`src/rtl/cla_pipe_pkg.sv`:
```
// Shared definitions for the segmented carry-lookahead pipeline.
// CLA_PIPE_FLAGS_EN adds the zero accumulator to the per-stage record.
package cla_pipe_pkg;

  function automatic int seg_width(input int w, input int s);
    return (s > 0) ? (w / s) : w;
  endfunction

  // Control half of a stage record; the skewed operands and deskewed result
  // live beside it in each stage because their widths differ per stage.
  typedef struct packed {
    logic vld;
    logic carry;
`ifdef CLA_PIPE_FLAGS_EN
    logic zacc;
`endif
  } stage_ctl_t;

endpackage

```
`src/rtl/cla_pipe_cla.sv`:
```
// Combinational segment adder built from generate/propagate terms.
// SW is small, so a flat g/p carry chain fits within one pipeline stage.
module cla_pipe_cla #(
  parameter int W = 8
) (
  input  logic [W-1:0] a,
  input  logic [W-1:0] b,
  input  logic         cin,
  output logic [W-1:0] sum,
  output logic         cout
);

  logic [W-1:0] g;
  logic [W-1:0] p;
  logic [W:0]   c;

  assign g    = a & b;
  assign p    = a ^ b;
  assign c[0] = cin;

  for (genvar i = 0; i < W; i++) begin : g_bit
    assign c[i+1] = g[i] | (p[i] & c[i]);
  end

  assign sum  = p ^ c[W-1:0];
  assign cout = c[W];

endmodule

```
`src/rtl/cla_pipe.sv`:
```
// Pipelined add/subtract: stage k adds segment k and registers the carry into k+1.
// CLA_PIPE_FLAGS_EN adds o_ovf / o_zero, aligned with o_y.
module cla_pipe
  import cla_pipe_pkg::*;
#(
  parameter int W = 32,
  parameter int S = 4
) (
  input  logic         clk,
  input  logic         arst_n,
  input  logic         i_vld,
  output logic         o_rdy,
  input  logic [W-1:0] i_a,
  input  logic [W-1:0] i_b,
  input  logic         i_cin,
  input  logic         i_sub,
  output logic         o_vld,
  input  logic         i_rdy,
  output logic [W-1:0] o_y,
  output logic         o_cout
`ifdef CLA_PIPE_FLAGS_EN
  ,
  output logic         o_ovf,
  output logic         o_zero
`endif
);

  localparam int SW = seg_width(W, S);

  if (S < 1 || (W % S) != 0) begin : g_bad_split
    $error("cla_pipe: W=%0d does not split into S=%0d equal segments", W, S);
  end

  logic adv;
  assign adv   = ~o_vld | i_rdy;
  assign o_rdy = adv;

  for (genvar k = 0; k < S; k++) begin : g_stage
    localparam int LO = k * SW;

    // Operand bits still to be consumed: segment k in the low SW bits.
    logic [W-LO-1:0]    a_src;
    logic [W-LO-1:0]    b_src;
    logic [LO+SW-1:0]   y_nxt;
    logic [LO+SW-1:0]   y_q;
    logic [SW-1:0]      sum;
    logic               cout;
    stage_ctl_t         ctl_src;
    stage_ctl_t         ctl_nxt;
    stage_ctl_t         ctl_q;

    if (k == 0) begin : g_head
      assign a_src = i_a;
      assign b_src = i_b ^ {W{i_sub}};
      assign y_nxt = sum;
      always_comb begin
        ctl_src       = '0;
        ctl_src.vld   = i_vld;
        ctl_src.carry = i_cin;
`ifdef CLA_PIPE_FLAGS_EN
        ctl_src.zacc  = 1'b1;
`endif
      end
    end else begin : g_body
      assign a_src   = g_stage[k-1].g_skew.a_q;
      assign b_src   = g_stage[k-1].g_skew.b_q;
      assign y_nxt   = {sum, g_stage[k-1].y_q};
      assign ctl_src = g_stage[k-1].ctl_q;
    end

    cla_pipe_cla #(.W(SW)) u_cla (
      .a    (a_src[SW-1:0]),
      .b    (b_src[SW-1:0]),
      .cin  (ctl_src.carry),
      .sum  (sum),
      .cout (cout)
    );

    always_comb begin
      ctl_nxt       = ctl_src;
      ctl_nxt.carry = cout;
`ifdef CLA_PIPE_FLAGS_EN
      ctl_nxt.zacc  = ctl_src.zacc & ~|sum;
`endif
    end

    always_ff @(posedge clk or negedge arst_n) begin
      if (!arst_n) begin
        ctl_q <= '0;
        y_q   <= '0;
      end else if (adv) begin
        ctl_q <= ctl_nxt;
        y_q   <= y_nxt;
      end
    end

    if (k < S - 1) begin : g_skew
      logic [W-LO-SW-1:0] a_q;
      logic [W-LO-SW-1:0] b_q;

      always_ff @(posedge clk or negedge arst_n) begin
        if (!arst_n) begin
          a_q <= '0;
          b_q <= '0;
        end else if (adv) begin
          a_q <= a_src[W-LO-1:SW];
          b_q <= b_src[W-LO-1:SW];
        end
      end
    end
  end

  assign o_vld  = g_stage[S-1].ctl_q.vld;
  assign o_y    = g_stage[S-1].y_q;
  assign o_cout = g_stage[S-1].ctl_q.carry;

`ifdef CLA_PIPE_FLAGS_EN
  logic ovf_nxt;
  logic ovf_q;

  // Carry into bit W-1 recovered from the top sum bit and its operands.
  assign ovf_nxt = g_stage[S-1].sum[SW-1] ^ g_stage[S-1].a_src[SW-1]
                 ^ g_stage[S-1].b_src[SW-1] ^ g_stage[S-1].cout;

  always_ff @(posedge clk or negedge arst_n) begin
    if (!arst_n) begin
      ovf_q <= 1'b0;
    end else if (adv) begin
      ovf_q <= ovf_nxt;
    end
  end

  assign o_ovf  = ovf_q;
  assign o_zero = g_stage[S-1].ctl_q.zacc;
`endif

endmodule

```
`config.mk`:
```
export PLATFORM = ihp-sg13g2
export DESIGN_NAME = cla_pipe
export DESIGN_NICKNAME = d
export VERILOG_FILES = /design/src/rtl/cla_pipe_pkg.sv /design/src/rtl/cla_pipe_cla.sv /design/src/rtl/cla_pipe.sv
export SDC_FILE = /design/constraint.sdc
export NUM_CORES = 1
export LEC_CHECK = 0
export BUFFER_PORTS_ARGS = -buffer_cell sg13g2_buf_2
export CORE_MARGIN = 20
export CORE_UTILIZATION = 51
export DETAILED_ROUTE_END_ITERATION = 10
export PLACE_DENSITY = 0.77
export SLEW_MARGIN = 20
export SYNTH_ARGS = -nofsm -noshare
export SYNTH_HDL_FRONTEND = slang
export SYNTH_SLANG_ARGS = --single-unit
export TNS_END_PERCENT = 20
```
`constraint.sdc`:
```
create_clock -name clk -period 2.4 [get_ports clk]
set_input_delay 0.12 -clock clk [delete_from_list [all_inputs] [get_ports clk]]
set_output_delay 0.12 -clock clk [all_outputs]
set_load 0.01 [all_outputs]
```
==> out/results.txt, run 1 <==
Status: finished, violations left
Violated checks: fanout limit
Fin crit period: 1.595 ns
CP arrival: 1.47 ns
P_sw: 0.002811 W
Crit path from: o_vld$_DFFE_PN0P_
PD cells: 644.4 mW/mm2
Largest net degree at the start of global routing: 17
Cell area after synthesis: 0.01575 mm2
Routed vias: 5873
Initial Util: 0.5283
Critical-path maximum fanout: 8
Final period util: 0.6644
Gate power share: 0.229
Power Internal: 0.009547 W
Die height: 215.7 um
Post-Route Skew: 0.004996 ns
Synth Register Bits: 184
Antenna cells: 0
Die Area: 0.04653 mm2
Most instantiated cells after synthesis: dfrbpq_1, mux2_1, o21ai_1, nand2_1, xnor2_1
Clk root buf: buf_8
H-tree lvl count: 5
FF-to-FF path depth: 7
Row count: 45
Reg2reg setup slack: 0.82 ns
Crit Reg-Reg Endpoint: g_stage[0].g_skew.b_q[16]$_DFFE_PN0P_
Finish-stage setup viols: 0
Synth top area share: 0.5725
Max-fanout violation count: 1
Worst Setup Start Kind: flip-flop
Hold WS: 0.06464 ns
GR Overflow Total: 0
Max-Cap Viols: 0
Largest cells by area after synthesis: dfrbpq_1, mux2_1, xnor2_1
Hold Path Class: in -> reg
Hold Vio Cnt, Final: 0
GRT Overall Usage: 0.07519
Final antenna-violating net count: 0
Port Buffers: 104
Ports: 105
Post-DP HPWL: 19.23 mm
Fin. max-slew vios: 0
Filler cells: 1364
CTS tree: built
First-pass GRT wire length: 40.80 mm
Static Leak: 828.0 nW
Die W: 215.7 um
Worst skew pair latency: 0.37 ns
Area delta synth->final: 21.80%
Hold Path Stages: 5
Mean post-synth cell area: 20.50 um2
Endpoint class of the critical path: output pin
Sequential share of the synthesized area: 0.5725
Hold Path Sink: g_stage[0].ctl_q[0]$_DFFE_PN0P_
Cells after synthesis: 768
RSZ-0062 raised after global routing: no
Top-count cell post-synth: dfrbpq_1
Sw Ratio: 0.2274
GPL Wtd Cong: 0.5074
Critical path type: reg -> out
Initial DRC count: 180
Cts bufs inserted: 49
Max IR drop VDD: 0.005790 V
Clock Path Buffers: 3
Clk pin slew, worst setup/hold paths: 0.03 ns
TNS Setup: 0 ns
Tapcell count: 0
Fmax: 627.1 MHz
WL/cell: 25.64 um
Synth area leader: dfrbpq_1
Share of cells above drive strength 1: 0.1565
Top FF cell, synth: dfrbpq_1
Critical Path RT: 2.28 ns
CTS sink count: 184
Vias in the first global route: 6341
Final #Nets: 1067
Ys Warns: 1
Slew headroom: 0.8486
Synth Net Count: 838
Resize count post-CTS: 0
Min-Delay Startpoint: i_a[7]
DR pass1 iterations: 4
Via/cell ratio: 5.855
RR Startpoint: o_vld$_DFFE_PN0P_
Worst slew pin tran: 0.3797 ns
Core box area: 0.02980 mm2
DRC: 0
DRT Wirelength: 25.71 mm
Antenna violations before repair: 0
Seq pwr share: 0.534
Netlist cell types: 29
Clock network power share: 0.236
==> cells by family after synthesis <==
logic type      count (synthesis)  share of synthesized area
compound gates                140                    0.08607
xor+xnor                       89                    0.08205
buf+inv                        66                    0.03157
flops                         184                     0.5725
mux                           121                     0.1394
simple gates                  168                    0.08839
==> layout by cell type (no fill, tap or decap), types with 10 or more instances in the layout <==
master	instances
nand2_1	75
a21o_1	10
xnor2_1	65
inv_1	20
buf_8	33
o21ai_1	78
buf_2	104
mux2_1	121
dfrbpq_1	184
nand3_1	12
buf_1	79
buf_16	16
dlygate4sd3_1	49
a21oi_1	39
xor2_1	24
nor2_1	32
==> metrics by stage <==
stage,setup WS (ns),utilization,power (W),instances,cell area (um2)
after floorplan,1.042,-,0.008588,768,15750
after global placement,0.6195,0.5647,0.009334,897,16830
after detailed placement,0.5691,0.5647,0.009441,897,16830
after CTS,0.7654,0.6435,0.01242,1003,19180
after global routing,0.6365,0.6435,0.01296,1003,19180
final,0.8054,0.6435,0.01236,1003,19180
==> worst max-delay path: stages (launching register included) <==
cell,delay [ns]
dfrbpq_1,0.18
nor2b_1,0.25
inv_1,0.23
buf_1,0.17
buf_1,0.16
buf_2,0.12
==> flip-flops by register name (all words and copies together) (netlist names) <==
register            flops
o_vld                   1
o_y                    32
g_stage.ctl_q           6
g_stage.y_q            48
g_stage.g_skew.b_q     48
g_stage.g_skew.a_q     48
o_cout                  1
==> cell type report <==
type / count / area (um2) / area share
clock inverter: 8 / 43.55 / 0.002271
sequential: 184 / 9014 / 0.4700
inverter: 12 / 65.32 / 0.003406
multi-input combinational: 518 / 6234 / 0.3251
clock buffer: 49 / 1504 / 0.07843
timing repair buffer: 232 / 2317 / 0.1208
==> metal layers <==
metal,up-vias,wire length (um),track usage
Metal1,3228,-,-
Metal2,2574,14240,0.1885
Metal3,71,11210,0.1195
Metal4,0,262,0.00009576
Metal5,-,0,0
==> power groups by stage <==
stage | Clock (W) | Combinational, W | Sequential, W
finish | 0.00292 | 0.00284 | 0.00660
global route | 0.00309 | 0.00313 | 0.00674
CTS | 0.00294 | 0.00286 | 0.00662
detailed placement | 0 | 0.00279 | 0.00665
global placement | 0 | 0.00272 | 0.00662
floorplan | 0 | 0.00216 | 0.00643
==> worst max path at each step <==
stage	endpoint	slack [ns]	depth (start not counted)
after floorplan	g_stage[0].y_q[7]$_DFFE_PN0P_	1.04	12
after global placement	g_stage[0].y_q[7]$_DFFE_PN0P_	0.62	11
after detailed placement	g_stage[0].y_q[7]$_DFFE_PN0P_	0.57	11
after CTS	o_rdy	0.77	5
after global routing	g_stage[0].g_skew.b_q[17]$_DFFE_PN0P_	0.64	7
final	o_rdy	0.81	5
==> repair_timing <==
action | 4_1_cts | 5_1_grt
endpoints found under the hold margin | 49 | 0
hold buffers | 49 | 0
setup buffers | 0 | 0
(Power assumes the default switching activity.)
==> run 2: changes to the inputs <==
PLACE_DENSITY = 0.8   (was 0.77)
clock period = 1.39 ns   (was 2.4 ns; I/O delays follow)
==> out/results.txt, run 2 (same netlist as run 1, synthesis figures left out) <==
Crit Reg-Reg Endpoint: o_y[29]$_DFFE_PN0P_
Port Buffers: 104
Status: finished, violations left
Final period util: 0.9974
First-pass GRT wire length: 42.40 mm
Initial DRC count: 301
Clk pin slew, worst setup/hold paths: 0.03 ns
CP arrival: 1.64 ns
Initial Util: 0.5283
RR Startpoint: g_stage[2].ctl_q[0]$_DFFE_PN0P_
Crit path from: g_stage[2].ctl_q[0]$_DFFE_PN0P_
Clock Path Buffers: 3
Area delta synth->final: 24.38%
Sw Ratio: 0.2330
RSZ-0062 raised after global routing: yes
Hold Path Class: in -> reg
Endpoint class of the critical path: flip-flop
Core box area: 0.02980 mm2
Critical path destination: o_y[29]$_DFFE_PN0P_
P_sw: 0.005060 W
Largest registers: g_stage.g_skew.a_q: 48 flops, g_stage.g_skew.b_q: 48 flops, g_stage.y_q: 48 flops
PD cells: 1109 mW/mm2
DRT Wirelength: 27.17 mm
Via/cell ratio: 5.929
Antenna cells: 0
CTS tree: built
Slew headroom: 0.8858
Routed vias: 6166
Clock network power share: 0.232
Post-layout util: 0.6572
Hold Vio Cnt, Final: 0
Share of cells above drive strength 1: 0.1817
Ports: 105
Tapcell count: 0
WL Metal4: 470 um
Routed length on Metal3: 11.49 mm
Post-DP HPWL: 20.22 mm
Fin crit period: 1.386 ns
CP delay by family, top: compound AO/OA/AOI/OAI gates
Reg2reg setup slack: 0.004 ns
H-tree lvl count: 5
Vias in the first global route: 6472
Gate power share: 0.243
DRC: 0
GR Overflow Total: 0
Max-fanout violation count: 1
Fmax: 721.3 MHz
Antenna violations before repair: 0
Largest net degree at the start of global routing: 17
Critical path depth in cells: 9
Static Leak: 810.6 nW
Most common cell after layout, fill and taps aside: dfrbpq_1
WL Metal2: 15.18 mm
Violated checks: fanout limit
Slowest stage cell, crit path: dfrbpq_2
Critical path type: reg -> reg
Cts bufs inserted: 49
Cell Count, Final, Fillers Out: 1040
CTS sink count: 184
Seq pwr share: 0.525
Finish-stage setup viols: 0
Worst slew pin tran: 0.2864 ns
GRT Overall Usage: 0.07905
Power Internal: 0.01665 W
Fin. max-slew vios: 0
Row count: 45
Die Area: 0.04653 mm2
Worst Setup Start Kind: flip-flop
FF-to-FF path depth: 9
Max IR drop VDD: 0.01175 V
Die height: 215.7 um
Critical-path maximum fanout: 3
Critical Path RT: 1.64 ns
Worst skew pair latency: 0.37 ns
DR pass1 iterations: 4
Max-Cap Viols: 0
Buf+Inv Stages, Crit Path: 0
Final antenna-violating net count: 0
WL/cell: 26.12 um
Clk root buf: buf_8
GPL Wtd Cong: 0.5037
Die W: 215.7 um
DP Cell Count: 930
Post-Route Skew: 0.006556 ns
Max stage delay on crit path: 0.18 ns
Final #Nets: 1104
Commonest non-fill, non-tap cells in the layout: dfrbpq_1, mux2_1, buf_2
Worst-path cell chain: o21ai_1, a21o_1, nand3_1, a21o_1, o21ai_1, nand3_1, a21oi_1, xnor2_1, a21oi_1
## run 2: stage by stage
stage | hold WS, ns | worst slack, ns | area (um2) | power, W | TNS (ns)
after global placement | 0.2338 | 0.03144 | 17160 | 0.01628 | 0
after CTS | 0.001744 | -0.01054 | 19510 | 0.02169 | -0.01919
after floorplan | 0.1651 | 0.08249 | 15750 | 0.01483 | 0
final | 0.02269 | 0.003627 | 19580 | 0.02172 | 0
after detailed placement | 0.2398 | -0.03239 | 17160 | 0.01652 | -0.08342
after global routing | 0.02559 | -0.1118 | 19580 | 0.02272 | -0.3349
## run 2: final cells by class
cell class              count  area (um2)
inverters                  12       70.76
multi-input cells         518        6267
fillers                  1325       10220
repair buffers            269        2676
clock buffers              49        1504
clock inverters             8       43.55
flip-flops and latches    184        9023
## run 2: routing by layer
metal | track usage | vias up | share of wire
Metal2 | 0.2045 | 2747 | 0.56
Metal5 | 0 | - | 0.00077
Metal1 | - | 3318 | -
Metal4 | 0.0005745 | 4 | 0.017
Metal3 | 0.1202 | 97 | 0.42
## run 2: power groups by stage
stage	Sequential, W	Clock [W]	Combinational [W]
2_1_floorplan	0.0111	0	0.00373
3_3_place_gp	0.0114	0	0.00491
3_5_place_dp	0.0114	0	0.00509
4_1_cts	0.0114	0.00509	0.00521
5_1_grt	0.0116	0.00533	0.00577
6_report	0.0114	0.00504	0.00527
## run 2: how the worst min path moves through the flow
stage,startpoint,slack [ns],cells after the start,to
6_report,i_a[1],0.02,4,g_stage[0].y_q[1]$_DFFE_PN0P_
5_1_grt,arst_n,0.03,2,g_stage[2].ctl_q[1]$_DFFE_PN0P_
4_1_cts,i_a[7],0.002,5,g_stage[0].ctl_q[0]$_DFFE_PN0P_
3_5_place_dp,i_a[13],0.24,3,g_stage[0].g_skew.a_q[5]$_DFFE_PN0P_
3_3_place_gp,i_a[13],0.23,3,g_stage[0].g_skew.a_q[5]$_DFFE_PN0P_
2_1_floorplan,arst_n,0.17,0,g_stage[0].ctl_q[0]$_DFFE_PN0P_
## run 2: timing repair
action / 4_1_cts / 5_1_grt
hold buffers: 49 / 0
setup endpoints to repair: 3 / 11
setup buffers: 0 / 4
gates cloned: 0 / 0
pin swaps: 0 / 23
hold endpoints to repair: 49 / 0
resized for setup: 1 / 15
## run 2: worst min-delay path, cell delays in order
cell and delay, ns:
buf_2 0.08, xor2_1 0.07, xnor2_1 0.08, a21oi_1 0.06
==> run 3: changes to the inputs <==
CORE_UTILIZATION = 40   (was 51)
PLACE_DENSITY = default   (was 0.8)
PLACE_DENSITY_LB_ADDON = 0.3   (was default)
==> out/results.txt, run 3 (same netlist as run 1, synthesis figures left out) <==
Endpoint class of the critical path: flip-flop
Via/cell ratio: 5.794
Max-Cap Viols: 0
Clk root buf: buf_8
Die Area: 0.05683 mm2
Fmax: 730.1 MHz
Clock Path Buffers: 3
Buf+Inv Stages, Crit Path: 1
Slew headroom: 0.8788
DR pass1 iterations: 4
Die height: 238.4 um
Static Leak: 1301 nW
Row count: 51
RSZ-0062 raised after global routing: yes
FF-to-FF path depth: 9
Final Cell Area: 0.01981 mm2
CTS sink count: 184
Power Internal: 0.01679 W
First-pass GRT wire length: 42.65 mm
Max IR drop VDD: 0.02342 V
GR Overflow Total: 0
Fin. max-slew vios: 0
Critical-path maximum fanout: 4
Setup WS post-layout: 0.02030 ns
TNS Setup: 0 ns
Violated checks: fanout limit
GPL Wtd Cong: 0.5246
DRC: 0
PD cells: 1099 mW/mm2
CP arrival: 1.62 ns
Worst-path cell chain: o21ai_1, a21o_1, nand3_1, buf_1, a21o_1, a21o_1, o21ai_1, xnor2_1, a21oi_1
Slowest stage cell, crit path: dfrbpq_2
Gate power share: 0.246
Post-DP HPWL: 20.37 mm
Max-fanout violation count: 1
Cts bufs inserted: 49
Routed vias: 6171
Initial DRC count: 221
Area delta synth->final: 25.79%
H-tree lvl count: 5
Die W: 238.4 um
Largest net degree at the start of global routing: 17
Clk pin slew, worst setup/hold paths: 0.03 ns
Area after DPL: 0.01727 mm2
Critical path depth in cells: 9
CTS tree: built
Worst slew pin tran: 0.3040 ns
Share of cells above drive strength 1: 0.1869
Ports: 105
Seq pwr share: 0.522
Critical Path RT: 1.64 ns
P_sw: 0.004966 W
Final #Nets: 1129
Antenna violations before repair: 0
Most common cell after layout, fill and taps aside: dfrbpq_1
Vias in the first global route: 6745
Antenna cells: 0
Clock network power share: 0.232
Core box area: 0.03822 mm2
Hold Vio Cnt, Final: 0
DRT Wirelength: 26.60 mm
Crit path top cell by count: a21o_1
Critical path type: reg -> reg
Tapcell count: 0
Port Buffers: 104
Finish-stage setup viols: 0
GRT Overall Usage: 0.06302
PnR Total Power: 0.02176 W
Hold Path Stages: 4
Fin crit period: 1.370 ns
Hold Path Class: in -> reg
Final antenna-violating net count: 0
Worst Setup Start Kind: flip-flop
CP delay by family, top: compound AO/OA/AOI/OAI gates
WL/cell: 24.98 um
Sw Ratio: 0.2282
Final period util: 0.9854
Max stage delay on crit path: 0.19 ns
Largest registers: g_stage.g_skew.a_q: 48 flops, g_stage.g_skew.b_q: 48 flops, g_stage.y_q: 48 flops
Status: finished, violations left
Post-Route Skew: 0.005829 ns
Commonest non-fill, non-tap cells in the layout: dfrbpq_1, buf_2, mux2_1
Worst skew pair latency: 0.37 ns
Initial Util: 0.4120
Post-Place Worst Slack: -0.01976 ns
## run 3: final cells by class
type	count	area, um2
fillers	2097	18410
flip-flops and latches	184	9025
multi-input cells	518	6278
repair buffers	294	2889
clock buffers	49	1504
inverters	12	67.13
clock inverters	8	43.55
## run 3: final timing paths
| kind | from | endpoint | slack, ns |
|---|---|---|---|
| max | g_stage[0].g_skew.b_q[0]$_DFFE_PN0P_ | g_stage[1].y_q[12]$_DFFE_PN0P_ | 0.02 |
| min | i_a[6] | g_stage[0].y_q[6]$_DFFE_PN0P_ | 0.03 |
| max reg2reg | g_stage[0].g_skew.b_q[0]$_DFFE_PN0P_ | g_stage[1].y_q[12]$_DFFE_PN0P_ | 0.02 |
| min reg2reg | g_stage[0].g_skew.b_q[23]$_DFFE_PN0P_ | g_stage[0].g_skew.b_q[23]$_DFFE_PN0P_ | 0.28 |
| max in group asynchronous | arst_n | g_stage[2].ctl_q[0]$_DFFE_PN0P_ | 0.94 |
| min in group asynchronous | arst_n | g_stage[1].y_q[15]$_DFFE_PN0P_ | 0.04 |
## run 3: timing repair
| item | 4_1_cts | 5_1_grt |
|---|---|---|
| pin swaps | 4 | 24 |
| hold buffers | 50 | 0 |
| resized for setup | 2 | 15 |
| setup buffers | 2 | 14 |
| endpoints found under the setup margin | 3 | 13 |
| endpoints found under the hold margin | 50 | 0 |
## run 3: worst register-to-register path, stage by stage (launching register included)
cell      delay (ns)
dfrbpq_2        0.19
o21ai_1         0.15
a21o_1          0.18
nand3_1         0.12
buf_1           0.09
a21o_1          0.14
a21o_1          0.13
o21ai_1         0.05
xnor2_1         0.11
a21oi_1         0.07
## run 3: per-layer routing
metal | global-route usage | wire length [um]
Metal2 | 0.1515 | 14070
Metal3 | 0.1049 | 12230
Metal4 | 0.0003041 | 296
Metal5 | 0 | 5
## run 3: power by group through the flow
stage	logic, W	clock network, W	registers [W]
2_1_floorplan	0.00373	0	0.0111
3_3_place_gp	0.00501	0	0.0114
3_5_place_dp	0.00510	0	0.0114
4_1_cts	0.00522	0.00512	0.0114
5_1_grt	0.00595	0.00534	0.0116
6_report	0.00535	0.00506	0.0114
## run 3: per-stage QoR
stage          utilization  hold slack [ns]  cells
3_3_place_gp        0.4518           0.2351    942
2_1_floorplan            -           0.1651    768
5_1_grt             0.5183          0.02888   1065
4_1_cts             0.5143         0.006740   1051
6_report            0.5183          0.02754   1065
3_5_place_dp        0.4518           0.2459    942
